**config.mk**
```make
export PLATFORM = asap7
export DESIGN_NAME = cordic_op_sequencer
export DESIGN_NICKNAME = d
export VERILOG_FILES = /design/src/rtl/cordic_op_sequencer.sv
export SDC_FILE = /design/constraint.sdc
export NUM_CORES = 1
export LEC_CHECK = 0
export BUFFER_PORTS_ARGS = -buffer_cell BUFx2_ASAP7_75t_R
export CAP_MARGIN = 20
export CORE_MARGIN = 1
export CORE_UTILIZATION = 51
export CORNER = WC
export DETAILED_ROUTE_END_ITERATION = 7
export HOLD_SLACK_MARGIN = 3.0
export PLACE_DENSITY = 0.88
export SETUP_SLACK_MARGIN = 20.0
export SLEW_MARGIN = 30
export SYNTH_ARGS = -nofsm -noshare
export SYNTH_HDL_FRONTEND = slang
export SYNTH_SLANG_ARGS = --single-unit
```
**constraint.sdc**
```tcl
# times in ps, capacitances in fF
create_clock -name clk -period 790 [get_ports clk]
set_clock_uncertainty 10 [all_clocks]
set_input_delay 158 -clock clk [delete_from_list [all_inputs] [get_ports clk]]
set_output_delay 158 -clock clk [all_outputs]
set_load 0.5 [all_outputs]
```
**src/rtl/cordic_op_sequencer.sv**
```systemverilog
// ---------------------------------------------------------------------------
// cordic_op_sequencer
//
// Purpose: accepts one CORDIC-family request at a time, maps its function
// code to one of six function units (U0..U5), pulses that unit's start bit,
// waits for that unit's done pulse (or a timeout), and returns the result
// through a valid/ready response port.
//
// Optional feature macro: CORDIC_SEQ_STATS_EN
//   When defined, adds the saturating stat_ops / stat_errs counters.
//
// Ports:
//   clk, rst            single clock, synchronous active-high reset
//   req_valid/req_ready request handshake (ready only in IDLE)
//   req_func            4-bit function code
//   req_op1/req_op2     signed operands (OPW bits)
//   unit_start[5:0]     one-hot single-cycle start pulse to U0..U5
//   unit_func/op1/op2   latched request fields, stable ISSUE..WAIT
//   unit_done[5:0]      per-unit completion pulses
//   unit_result         flat 6*RESW bus, unit i at [i*RESW +: RESW]
//   rsp_valid/rsp_ready response handshake
//   rsp_result/rsp_err  response payload
//   busy                high whenever not IDLE
//   stat_ops/stat_errs  (CORDIC_SEQ_STATS_EN only) handshake counters
// ---------------------------------------------------------------------------
module cordic_op_sequencer #(
  parameter int TIMEOUT_CYCLES = 64,
  parameter int OPW            = 16,
  parameter int RESW           = 32
) (
  input  logic                clk,
  input  logic                rst,
  input  logic                req_valid,
  output logic                req_ready,
  input  logic [3:0]          req_func,
  input  logic [OPW-1:0]      req_op1,
  input  logic [OPW-1:0]      req_op2,
  output logic [5:0]          unit_start,
  output logic [3:0]          unit_func,
  output logic [OPW-1:0]      unit_op1,
  output logic [OPW-1:0]      unit_op2,
  input  logic [5:0]          unit_done,
  input  logic [6*RESW-1:0]   unit_result,
  output logic                rsp_valid,
  input  logic                rsp_ready,
  output logic [RESW-1:0]     rsp_result,
  output logic                rsp_err,
  output logic                busy
`ifdef CORDIC_SEQ_STATS_EN
  ,
  output logic [15:0]         stat_ops,
  output logic [15:0]         stat_errs
`endif
);

  localparam int CW = (TIMEOUT_CYCLES > 1) ? $clog2(TIMEOUT_CYCLES) : 1;
  localparam logic [CW-1:0] CNT_LAST = CW'(TIMEOUT_CYCLES - 1);

  typedef enum logic [1:0] {
    S_IDLE  = 2'd0,
    S_ISSUE = 2'd1,
    S_WAIT  = 2'd2,
    S_RESP  = 2'd3
  } state_t;

  state_t          r_state, w_state_next;
  logic [3:0]      r_func, w_func_next;
  logic [OPW-1:0]  r_op1, w_op1_next;
  logic [OPW-1:0]  r_op2, w_op2_next;
  logic [2:0]      r_sel, w_sel_next;
  logic [CW-1:0]   r_cnt, w_cnt_next;
  logic [RESW-1:0] r_result, w_result_next;
  logic            r_err, w_err_next;

  // Function-code decode
  logic            w_dec_legal;
  logic [2:0]      w_dec_sel;

  always_comb begin
    w_dec_legal = 1'b1;
    w_dec_sel   = 3'd0;
    case (req_func)
      4'd0, 4'd1: w_dec_sel = 3'd0;
      4'd2, 4'd3: w_dec_sel = 3'd1;
      4'd4, 4'd5: w_dec_sel = 3'd2;
      4'd7:       w_dec_sel = 3'd3;
      4'd8:       w_dec_sel = 3'd4;
      4'd9:       w_dec_sel = 3'd5;
      default:    w_dec_legal = 1'b0;
    endcase
  end

  // Per-unit selection: only the latched unit's done/result are visible,
  // everything else is masked to zero before the OR-reduction.
  logic [5:0]      w_sel_oh;
  logic [RESW-1:0] w_masked [6];
  logic            w_sel_done;
  logic [RESW-1:0] w_sel_result;

  for (genvar gi = 0; gi < 6; gi++) begin : g_unit
    assign w_sel_oh[gi]   = (r_sel == 3'(gi));
    assign w_masked[gi]   = w_sel_oh[gi] ? unit_result[gi*RESW +: RESW] : '0;
    assign unit_start[gi] = (r_state == S_ISSUE) && w_sel_oh[gi];
  end

  assign w_sel_done = |(unit_done & w_sel_oh);

  always_comb begin
    w_sel_result = '0;
    for (int i = 0; i < 6; i++) begin
      w_sel_result = w_sel_result | w_masked[i];
    end
  end

  // State register and datapath registers
  always_ff @(posedge clk) begin
    if (rst) begin
      r_state  <= S_IDLE;
      r_func   <= '0;
      r_op1    <= '0;
      r_op2    <= '0;
      r_sel    <= '0;
      r_cnt    <= '0;
      r_result <= '0;
      r_err    <= 1'b0;
    end else begin
      r_state  <= w_state_next;
      r_func   <= w_func_next;
      r_op1    <= w_op1_next;
      r_op2    <= w_op2_next;
      r_sel    <= w_sel_next;
      r_cnt    <= w_cnt_next;
      r_result <= w_result_next;
      r_err    <= w_err_next;
    end
  end

  // Next-state and datapath next values
  always_comb begin
    w_state_next  = r_state;
    w_func_next   = r_func;
    w_op1_next    = r_op1;
    w_op2_next    = r_op2;
    w_sel_next    = r_sel;
    w_cnt_next    = r_cnt;
    w_result_next = r_result;
    w_err_next    = r_err;
    case (r_state)
      S_IDLE: begin
        if (req_valid && req_ready) begin
          w_func_next = req_func;
          w_op1_next  = req_op1;
          w_op2_next  = req_op2;
          if (w_dec_legal) begin
            w_sel_next   = w_dec_sel;
            w_state_next = S_ISSUE;
          end else begin
            // Illegal codes skip the units and answer with an error at once
            w_err_next    = 1'b1;
            w_result_next = '0;
            w_state_next  = S_RESP;
          end
        end
      end
      S_ISSUE: begin
        w_cnt_next   = '0;
        w_state_next = S_WAIT;
      end
      S_WAIT: begin
        // Done is tested first so it wins over a coincident timeout
        if (w_sel_done) begin
          w_result_next = w_sel_result;
          w_err_next    = 1'b0;
          w_state_next  = S_RESP;
        end else if (r_cnt == CNT_LAST) begin
          w_result_next = '0;
          w_err_next    = 1'b1;
          w_state_next  = S_RESP;
        end else begin
          w_cnt_next = r_cnt + CW'(1);
        end
      end
      S_RESP: begin
        if (rsp_ready) begin
          w_state_next = S_IDLE;
        end
      end
      default: w_state_next = S_IDLE;
    endcase
  end

  assign req_ready  = (r_state == S_IDLE);
  assign busy       = (r_state != S_IDLE);
  assign rsp_valid  = (r_state == S_RESP);
  assign rsp_result = r_result;
  assign rsp_err    = r_err;
  assign unit_func  = r_func;
  assign unit_op1   = r_op1;
  assign unit_op2   = r_op2;

`ifdef CORDIC_SEQ_STATS_EN
  logic [15:0] r_stat_ops;
  logic [15:0] r_stat_errs;

  always_ff @(posedge clk) begin
    if (rst) begin
      r_stat_ops  <= '0;
      r_stat_errs <= '0;
    end else if (rsp_valid && rsp_ready) begin
      if (r_stat_ops != 16'hFFFF) begin
        r_stat_ops <= r_stat_ops + 16'd1;
      end
      if (r_err && (r_stat_errs != 16'hFFFF)) begin
        r_stat_errs <= r_stat_errs + 16'd1;
      end
    end
  end

  assign stat_ops  = r_stat_ops;
  assign stat_errs = r_stat_errs;
`endif

endmodule
```
* Yosys cells after proc, flatten, opt, wreduce, memory -nomap -nowiden
Cells that the tools add are included.
** Storage, ports and cells
- Latch bits :: 0
- Memories :: 0
- ROM bits :: 0
- Bits of input ports :: 238
- Logic and storage cells :: 87
- Bits in writable memories :: 0
- Bits in registers :: 80
** Operators by class
- Add/subtract/negate cells :: 1
- Shifts and indexed selects :: 0
- $mul :: 0
- Reductions and logical operators :: 22
- Muxes and demuxes :: 27
- Equal/unequal tests :: 23
- Bitwise logic cells :: 6
- Divide/modulo/power cells :: 0
- Magnitude comparators :: 0
** Operator list (number)
- $mux W32 :: 10
- $or A32 B32 Y32 :: 5
- $pmux W32 S2 :: 1
- $pmux W3 S5 :: 1
- $eq A4 B3 Y1 const B :: 3
- $mux W6 :: 2
- $pmux W6 S2 :: 1
- $mux W2 :: 5
- $reduce_and A3 Y1 :: 3
- $reduce_or A9 Y1 :: 1
- $eq A4 B2 Y1 const B :: 2
- $eq A4 B4 Y1 const B :: 2
- $pmux W2 S4 :: 1
- $logic_and A1 B1 Y1 :: 7
- $add A6 B1 Y6 const B :: 1
- $and A6 B6 Y6 :: 1
- $eq A3 B2 Y1 const B :: 2
- $eq A3 B3 Y1 const B :: 2
- $eq A6 B6 Y1 const B :: 1
- $ne A2 B2 Y1 const B :: 3
- $reduce_bool A2 Y1 :: 3
- $reduce_or A6 Y1 :: 1
- $mux W1 :: 5
- $eq A2 B2 Y1 const B :: 2
- other kinds (12) :: 14

* Logic depth before layout (Yosys ltp)
Gate-level depths: netlist of the first run.
- Depth in word-level cells :: 9
- Mapped depth :: 9

* Worst setup path before layout of the first run
No wires, ideal clock.
- Kind :: input to register
- Start point :: input port unit_done[0]
- End point :: register r_cnt[1]
- Stages on the path :: 8
- Slack :: 296.2 ps
- Arrival time :: 456.3 ps
- Path buffers :: 2
- Setup time :: 27.6 ps
- Data required time :: 752.4 ps
- Cell sequence :: AND2x2 AO21x1 AO221x2 OR3x1 BUFx2 OAI21x1 OA211x2 BUFx2
** Between the ends
- Word-level cells in the longest chain between the ends :: 4
** RTL lines
- start: declaration :: line 42 : input logic [5:0] unit_done,
- $and A6 B6 Y6 :: line 106 : assign w_sel_done = |(unit_done & w_sel_oh);
- $reduce_or A6 Y1 :: line 106
- $ne A2 B2 Y1 (no line)
- $reduce_and A3 Y1 (no line)
- end signal: assignment :: line 132 : r_cnt <= w_cnt_next;
- end: declaration :: line 71 : logic [CW-1:0] r_cnt, w_cnt_next;
Every way passes these cells.
A chain may end at the register's enable or synchronous reset.

* Final worst setup path of the first run
- Start point :: register r_sel[0]
- End point :: output port unit_start[3]
** Between the ends
- Word-level cells in the longest chain between the ends :: 2
** RTL lines
- start: declaration :: line 70 : logic [2:0] r_sel, w_sel_next;
- start signal: assignment :: line 131 : r_sel <= w_sel_next;
- $eq A3 B2 Y1 :: line 101 : assign w_sel_oh[gi] = (r_sel == 3'(gi));
- $logic_and A1 B1 Y1 :: line 103 : assign unit_start[gi] = (r_state == S_ISSUE) && w_sel_oh[gi];
- end: declaration :: line 38 : output logic [5:0] unit_start,
Every way passes these cells.

==> results of run 1 <==
[kinds of logic after synthesis]
kind of cell	Yosys count	synth area share, %
flip-flops	80	31.7
AO/OA/AOI/OAI	252	39.6
buffers and inverters	207	18.4
AND/OR/NAND/NOR	83	10.4
[area by class of cell]
class | instances | area [um2] | share of cell area, %
Sequential cell | 80 | 23.3 | 25.1
Tap cell | 88 | 2.57 | 2.76
Clock inverter | 3 | 0.277 | 0.298
Inverter | 79 | 3.56 | 3.82
Clock buffer | 13 | 2.20 | 2.36
Multi-Input combinational cell | 335 | 36.8 | 39.5
Timing Repair Buffer | 329 | 24.3 | 26.2
[cell usage in the layout, fill, tap and decap left out, types with 2 or more instances in the layout]
| master | count |
|---|---|
| AND2x2 | 34 |
| AND3x1 | 19 |
| AO21x1 | 54 |
| AO221x1 | 23 |
| AO222x2 | 6 |
| AO22x1 | 5 |
| AO32x1 | 66 |
| AO33x2 | 16 |
| AOI211x1 | 3 |
| AOI21x1 | 2 |
| BUFx10 | 3 |
| BUFx2 | 324 |
| BUFx24 | 2 |
| BUFx4 | 9 |
| BUFx6f | 3 |
| DFFHQNx1 | 79 |
| INVx1 | 75 |
| INVx2 | 2 |
| INVx3 | 2 |
| INVx5 | 2 |
| NAND2x1 | 3 |
| NOR2x1 | 9 |
| OA211x2 | 40 |
| OA21x2 | 29 |
| OAI21x1 | 7 |
| OR3x1 | 9 |
| OR4x1 | 3 |
[flip-flops by register name, indices dropped and copies added (netlist names)]
register    flops
r_state         2
rsp_result     32
unit_op1       16
unit_func       4
unit_op2       16
r_sel           3
r_cnt           6
rsp_err         1
[cells in the mapped netlist, drive strengths merged]
cell type	number	share of area [%]
INV	79	4.8
AO33	16	3.2
AOI21	2	0.32
NOR2	9	1.1
AO221	24	4.8
OAI21	7	1.1
NAND2	4	0.55
AO222	6	1.4
NOR3	1	0.40
AND2	34	4.0
AO21	54	6.4
OR3	10	1.2
OA21	29	4.0
OR4	4	0.57
AND4	1	0.14
DFFHQN	80	32
OA211	40	6.3
OR2	1	0.12
AO32	66	10
AND3	19	2.3
AO22	5	0.89
AOI211	3	0.71
BUF	128	14
[layer usage]
metal	part of all wire, %	vias up
M1	-	2671
M2	31	3650
M3	42	869
M4	20	188
M5	6.5	14
M6	0.043	2
M7	0.086	-
[how the worst max path moves through the flow]
stage	from	endpoint	slack, ps	cells past startpoint
2_1_floorplan	unit_done[0]	r_cnt[1]$_SDFFE_PP0P_	296	8
3_3_place_gp	r_sel[0]$_SDFFE_PP0P_	rsp_result[7]$_SDFFE_PP0P_	212	7
3_5_place_dp	r_sel[0]$_SDFFE_PP0P_	rsp_result[24]$_SDFFE_PP0P_	203	7
4_1_cts	r_sel[0]$_SDFFE_PP0P_	unit_start[3]	102	5
5_1_grt	r_sel[0]$_SDFFE_PP0P_	unit_start[3]	85	5
6_report	r_sel[0]$_SDFFE_PP0P_	unit_start[3]	100	5
[power breakdown]
group          total (mW)  switching, mW  internal, mW
combinational       0.103         0.0448        0.0568
clock              0.0808         0.0348        0.0459
sequential          0.112        0.00431         0.107
==> metrics, run 1 <==
Syn Nets 860; Slew Limit Fails 0; final setup margin 100 ps; M3 Use GR 24.0%; Routed M2 length 714 um; TritonCTS clock tree built; Crit Path Class flip-flop to output port; leakage power total 1170 nW; post-route ant nets 0; Final Hold Vio Count 0; DR iter-0 viols 381; GRT Total Usage 13.4%; final core utilization 65.4%; CP max-delay cell DFFHQNx1; placed instance area 90.0 um2; routed wire length 2.32 mm; H-tree depth 3; FF-to-FF setup slack 191 ps; Clk Latency, worst-skew pair 93 ps; number of global-route vias before repair 6521; Tcrit/Tclk final 87.3%; CTS Sinks 80; run status completed; DRC violations left 0; dpl cells 907; Period minus WS final 690 ps; worst path cell trace BUFx2 > INVx4 > AND3x1 > AND2x2 > BUFx2; post-route insts no fill 927; Worst path top cell family by delay simple AND/OR/NAND/NOR gates; CTS resizes 0; crit path buf inv count 3; die extent in y 14.0 um; Worst slew margin 34.8%; Setup violations, final 0; synth-to-layout area growth 26.4%; Post-CTS Setup Repair Bufs 0; number of distinct library cells after synthesis 32; fraction of layout instances using a drive strength above 1 57.3%; worst reg2reg path depth 7; sequential share of the synthesized area 31.7%; Layout Nets 1072; full die area 197 um2; Port Buf Inserts 315; Routability Congestion 0.612; mapped cell area 73.7 um2; Starting Density 51.7%; final setup TNS 0 ps; fmax 1450 MHz; min-delay src r_cnt[5]$_SDFFE_PP0P_; largest net degree at the start of global routing 65; first-pass GRT wire length 3.33 mm; post-route cell area 93.1 um2; cell count after synthesis 622; Startpoint Class flip-flop; unrepaired setup endpoints after global routing false; final hold slack 77.0 ps; Syn Area/Cell 0.118 um2; Most common cell on crit path BUFx2; WL per Instance 2.51 um; M4 WL 476 um; First-pass DRT Iterations 4; Inserted Clock Buffers 9; GRT M4 Usage 6.79%; worst r2r dst rsp_result[3]$_SDFFE_PP0P_; Arrival @ worst endpoint 522 ps; WP data required 622 ps; max incr delay on CP 133 ps; Clock Path Buffers 2; worst-path maximum fanout 13; max-cap violations 0; Worst-Margin Slew 209 ps; vias per inst 7.98; Synth Warn # 1; Crit. End Element output port; clock transition at the registers of the reported paths 39 ps; HPWL Detailed 1.75 mm; layer carrying the most global-route usage M2; post-synthesis register bit count 80; via count 7394; Core Area 142 um2; FILL cells 766; Worst Hold Path EP r_cnt[5]$_SDFFE_PP0P_; maximum vdd drop 1.16 mV; remaining global-route overflow 0; Tot Pwr 0.295 mW; Worst Hold Depth 1; root buf cell BUFx4; I/O pin count 316; CTS hold repair buffers 0; GR Layer Usage M2 29.8%; number of diodes 0; RR Startpoint r_sel[0]$_SDFFE_PP0P_; WL M3 976 um; worst hold path type flip-flop to flip-flop; PwrDens 3170 nW/um2; chip width 14.0 um; Rows 44; Setup WS pre-CTS 203 ps
Power figures use the tool's default switching activity.
==> run 2: changes to the inputs <==
Settings changed: CTS_BUF_LIST set to BUFx8_ASAP7_75t_R BUFx16f_ASAP7_75t_R, REMOVE_ABC_BUFFERS set to 1.
==> run 2 against run 1 <==
Effect of this change:
- critical path depth down 1
- clock power down 5.9%
- clock-buffer cell count down 3
- combinational power about the same
- sequential share of layout area about the same
- first-iteration DRC count down 36%
- register-to-register slack about the same
- worst setup slack better by 8.7 ps
- largest power group unchanged
- highest routed layer is now M5
==> metrics, run 2 (synthesized netlist as in run 1, its figures left out) <==
number of diodes 0 (unchanged); placed instance area 89.8 um2 (-0.16%); chip width 14.0 um (unchanged); final core utilization 65.3% (about the same); DR iter-0 viols 245 (-36%); full die area 197 um2 (unchanged); Clock Path Buffers 2 (unchanged); commonest non-fill, non-tap cell in the layout BUFx2; Final Hold Vio Count 0 (unchanged); Rows 44 (unchanged); remaining global-route overflow 0 (unchanged); first-pass GRT wire length 3.35 mm (+0.54%); run status completed; I/O pin count 316 (unchanged); max incr delay on CP 157 ps (+24 ps); Worst-Margin Slew 221 ps (+12.8 ps); leakage power total 1150 nW (-1.1%); worst hold path type flip-flop to flip-flop; Post-CTS Setup Repair Bufs 0 (unchanged); Period minus WS final 681 ps (-8.66 ps); Layout Nets 1070 (-0.19%); Startpoint Class flip-flop; max-cap violations 0 (unchanged); number of global-route vias before repair 6789 (+4.1%); combinational power share 35.1% (+0.4 points); synth-to-layout area growth 26.3% (about the same); Clk Latency, worst-skew pair 77 ps (-16 ps); CTS resizes 0 (unchanged); worst path cell trace INVx2 > AND3x1 > AND2x2 > BUFx2; routed wire length 2.28 mm (-2.1%); Port Buf Inserts 315 (unchanged); power share of the clock group 26.2% (-1.2 points); fraction of layout instances using a drive strength above 1 57.1% (-0.22 points); CTS Sinks 80 (unchanged); root buf cell BUFx8; Worst slew margin 30.8% (-4.0 points); Seq pwr share 38.8% (+0.9 points); Crit Path Class flip-flop to output port; RR Startpoint r_sel[1]$_SDFFE_PP0P_; HPWL Detailed 1.74 mm (-0.33%); Tot Pwr 0.291 mW (-1.5%); worst reg2reg path depth 7 (unchanged); Routability Congestion 0.605 (-1.2%); WP data required 622 ps (about the same); via count 7300 (-1.3%); Tcrit/Tclk final 86.2% (-1.1 points); Arrival @ worst endpoint 513 ps (-9 ps); CTS hold repair buffers 0 (unchanged); GRT Total Usage 13.6% (+0.20 points); Starting Density 51.7% (unchanged); Setup violations, final 0 (unchanged); First-pass DRT Iterations 4 (unchanged); post-route cell area 93.0 um2 (about the same); crit path from r_sel[1]$_SDFFE_PP0P_; H-tree depth 3 (unchanged); min-delay src r_cnt[5]$_SDFFE_PP0P_; clock transition at the registers of the reported paths 25 ps (-14 ps); Core Area 142 um2 (unchanged); Sw Ratio 29.3% (+0.84 points); max reg flops 32 (unchanged); most frequent cells in the layout BUFx2 (323), DFFHQNx1 (79), INVx1 (76); post-route ant nets 0 (unchanged); FF-to-FF setup slack 192 ps (about the same); vias per inst 7.89 (-1.1%); Slew Limit Fails 0 (unchanged); worst-path maximum fanout 29 (+16); CP max-delay cell DFFHQNx2; DRC violations left 0 (unchanged); Crit. End Element output port; WL per Instance 2.46 um (-1.9%); Worst Hold Depth 1 (unchanged); TritonCTS clock tree built; largest net degree at the start of global routing 87 (+34%); Inserted Clock Buffers 9 (unchanged); fmax 1470 MHz (+1.3%); unrepaired setup endpoints after global routing false; Internal Power 0.204 mW (-2.7%); maximum vdd drop 1.11 mV (-4.2%); PwrDens 3120 nW/um2 (-1.5%); die extent in y 14.0 um (unchanged); P_sw 0.0851 mW (+1.4%)
run 2: cell count changes in the layout (fill, tap and decap cells not counted), moves of 2 or more:
| cell | change |
|---|---|
| BUFx8 | +9 |
| BUFx10 | -3 |
| BUFx24 | -2 |
| BUFx6f | -3 |
| BUFx16f | +3 |
| BUFx4 | -9 |
run 2: per-layer routing:
layer / track usage [%] / vias up / wire length [um]
M1: - / 2667 / -
M2: 26.9 / 3599 / 660
M3: 24.4 / 791 / 953
M4: 6.79 / 243 / 401
M5: 9.23 / 0 / 260
M6: 0 / 0 / 0
M7: 0 / - / 0
run 2: cell type report:
cell class | count | area (um2)
timing repair buffer | 327 | 24.4
fill | 824 | 49.4
clock inverter | 6 | 0.496
sequential | 80 | 23.3
tap | 88 | 2.57
clock buffer | 10 | 1.90
multi-input combinational | 335 | 36.8
inverter | 79 | 3.57
run 2: path summary, 6_finish.rpt:
| path | endpoint |
|---|---|
| worst max-delay path | unit_start[3] |
| worst min-delay path | r_cnt[5]$_SDFFE_PP0P_ |
| worst max register to register | rsp_result[20]$_SDFFE_PP0P_ |
| worst min register to register | r_cnt[5]$_SDFFE_PP0P_ |
run 2: worst max-delay path, delay by kind of cell (launching register included):
family,cells,cell delay [ps]
buffers and inverters,2,102
AND/OR/NAND/NOR,2,173
flip-flops,1,157
run 2: metrics by stage:
step	TNS (ps)	hold WS [ps]	cells	setup slack, ps
finish	0	77.5	925	109
global placement	0	76.7	905	168
floorplan	-254	71.0	494	-17.5
global route	0	80.8	925	94.7
detailed placement	0	77.0	905	163
CTS	0	77.4	921	86.7
run 2: power groups by stage:
stage          registers [mW]  logic, mW  clock network, mW
6_report                0.113      0.102             0.0760
5_1_grt                 0.113      0.106             0.0800
4_1_cts                 0.113     0.0998             0.0765
3_5_place_dp            0.116     0.0994                  0
3_3_place_gp            0.116     0.0990                  0
2_1_floorplan           0.116     0.0637                  0
==> run 3: changes to the inputs <==
Settings changed: CELL_PAD_IN_SITES_DETAIL_PLACEMENT set to 0, CELL_PAD_IN_SITES_GLOBAL_PLACEMENT set to 1, CORE_UTILIZATION 51 to 34, PLACE_DENSITY 0.88 to unset, PLACE_DENSITY_LB_ADDON set to 0.1.
Clock period 790 ps to 730 ps, I/O delays scaled along.
==> run 3 against run 2 <==
Effect of this change:
- critical path depth increased by 1
- non-clock buffer count increased by 4
- global-route usage decreased by 3.0 points
- power increased by 9.7%
- clock-buffer cell count increased by 2
- sequential share of layout area decreased by 0.25 points
==> metrics, run 3 (synthesized netlist as in run 1, its figures left out) <==
Core Area 214 um2 (+50%); Starting Density 34.4% (-17 points); max incr delay on CP 154 ps (-3 ps); final setup TNS 0 ps (unchanged); Final Hold Vio Count 0 (unchanged); First-pass DRT Iterations 4 (unchanged); CP max-delay cell DFFHQNx2; worst path cell trace INVx2 > BUFx5 > AND2x2 > AND2x2 > BUFx2; Crit Path Class flip-flop to output port; routed wire length 2.50 mm (+10%); Crit. End Element output port; Worst-Margin Slew 175 ps (-45.8 ps); max reg flops 32 (unchanged); unrepaired setup endpoints after global routing false; worst-path maximum fanout 44 (+52%); commonest non-fill, non-tap cell in the layout BUFx2; WP data required 574 ps (-48 ps); leakage power total 1170 nW (+1.0%); die extent in y 16.7 um (+19%); remaining global-route overflow 0 (unchanged); run status completed; DR iter-0 viols 167 (-32%); CTS resizes 0 (unchanged); Routed M2 length 866 um (+31%); root buf cell BUFx8; Routability Congestion 0.584 (-3.5%); fmax 1510 MHz; Setup violations, final 0 (unchanged); Startpoint Class flip-flop; Rows 54 (+23%); number of global-route vias before repair 7057 (+3.9%); full die area 280 um2 (+42%); fraction of layout instances using a drive strength above 1 57.4% (+0.32 points); largest net degree at the start of global routing 46 (-47%); CTS Sinks 80 (unchanged); via count 7082 (-3.0%); Arrival @ worst endpoint 507 ps (-6 ps); Post-CTS Setup Repair Bufs 0 (unchanged); maximum vdd drop 0.940 mV (-15%); Clock Path Buffers 2 (unchanged); worst hold path type flip-flop to flip-flop; final core utilization 43.9% (-21 points); synth-to-layout area growth 27.5%; M4 WL 322 um (-20%); DRC violations left 0 (unchanged); clock transition at the registers of the reported paths 26 ps (about the same); number of diodes 0 (unchanged); Inserted Clock Buffers 9 (unchanged); GRT Total Usage 10.6% (-3.0 points); WL per Instance 2.64 um (+7.3%); I/O pin count 316 (unchanged); vias per inst 7.46 (-5.4%); post-route insts no fill 949 (+2.6%); TritonCTS clock tree built; Layout Nets 1074 (+0.37%); Worst slew margin 45.2% (+14 points); HPWL Detailed 1.91 mm (+9.6%); Tcrit/Tclk final 90.9%; Most common cell on crit path AND2x2; dpl cells 929 (+2.7%); chip width 16.7 um (+19%); Clk Latency, worst-skew pair 78 ps (about the same); WL M3 999 um (+4.8%); CTS hold repair buffers 0 (unchanged); H-tree depth 3 (unchanged); Port Buf Inserts 315 (unchanged); Period minus WS final 663 ps; most frequent cells in the layout BUFx2 (324), DFFHQNx1 (79), INVx1 (75); max-cap violations 0 (unchanged); Tot Pwr 0.319 mW (+9.7%); first-pass GRT wire length 3.71 mm (+11%); PwrDens 3390 nW/um2 (+8.6%); post-route ant nets 0 (unchanged); Slew Limit Fails 0 (unchanged)
[run 3: changes by cell type in the layout (fill, tap and decap cells not counted), sizes merged]
cell / previous run / this run
INV: 85 / 83
BUF: 337 / 343
[run 3: power by group]
part / internal (mW) / switching (mW) / total, mW
logic: 0.0614 / 0.0479 / 0.110
registers: 0.117 / 0.00490 / 0.122
clock network: 0.0487 / 0.0377 / 0.0864
total: 0.227 / 0.0905 / 0.319
[run 3: final cells by class]
type | count | area (um2)
inverters | 79 | 3.56
repair buffers | 331 | 24.6
clock inverters | 4 | 0.277
clock buffers | 12 | 2.25
multi-input cells | 335 | 36.8
well taps | 108 | 3.15
fillers | 1201 | 120
flip-flops and latches | 80 | 23.3
[run 3: final timing paths]
kind / end / start / depth (start not counted) / slack (ps)
setup reg to reg: rsp_result[30]$_SDFFE_PP0P_ / r_sel[0]$_SDFFE_PP0P_ / 6 / 108
setup / recovery: unit_start[2] / r_sel[1]$_SDFFE_PP0P_ / 5 / 67
hold reg to reg: r_cnt[5]$_SDFFE_PP0P_ / r_cnt[5]$_SDFFE_PP0P_ / 1 / 79
hold / removal: r_cnt[5]$_SDFFE_PP0P_ / r_cnt[5]$_SDFFE_PP0P_ / 1 / 79
[run 3: worst max-delay path, delay by kind of cell (launching register included)]
kind          cells  cell delay (ps)
flops             1              154
simple gates      2              113
buf+inv           3              142
[run 3: per-layer routing]
layer / GRT usage [%] / vias to the layer above / part of all wire (%)
M4: 5.93 / 227 / 13
M3: 17.9 / 605 / 40
M1: - / 2675 / -
M7: 0 / - / 0
M5: 8.03 / 0 / 13
M2: 21.1 / 3575 / 35
M6: 0 / 0 / 0
[run 3: per-stage QoR]
| step | setup WS [ps] | hold WS [ps] | instance area (um2) |
|---|---|---|---|
| floorplan | -77.5 | 71.0 | 63.6 |
| CTS | 72.7 | 79.0 | 93.3 |
| global route | 41.5 | 82.2 | 94.0 |
| detailed placement | 121 | 76.9 | 90.8 |
| finish | 66.6 | 78.5 | 94.0 |
| global placement | 134 | 76.7 | 90.8 |
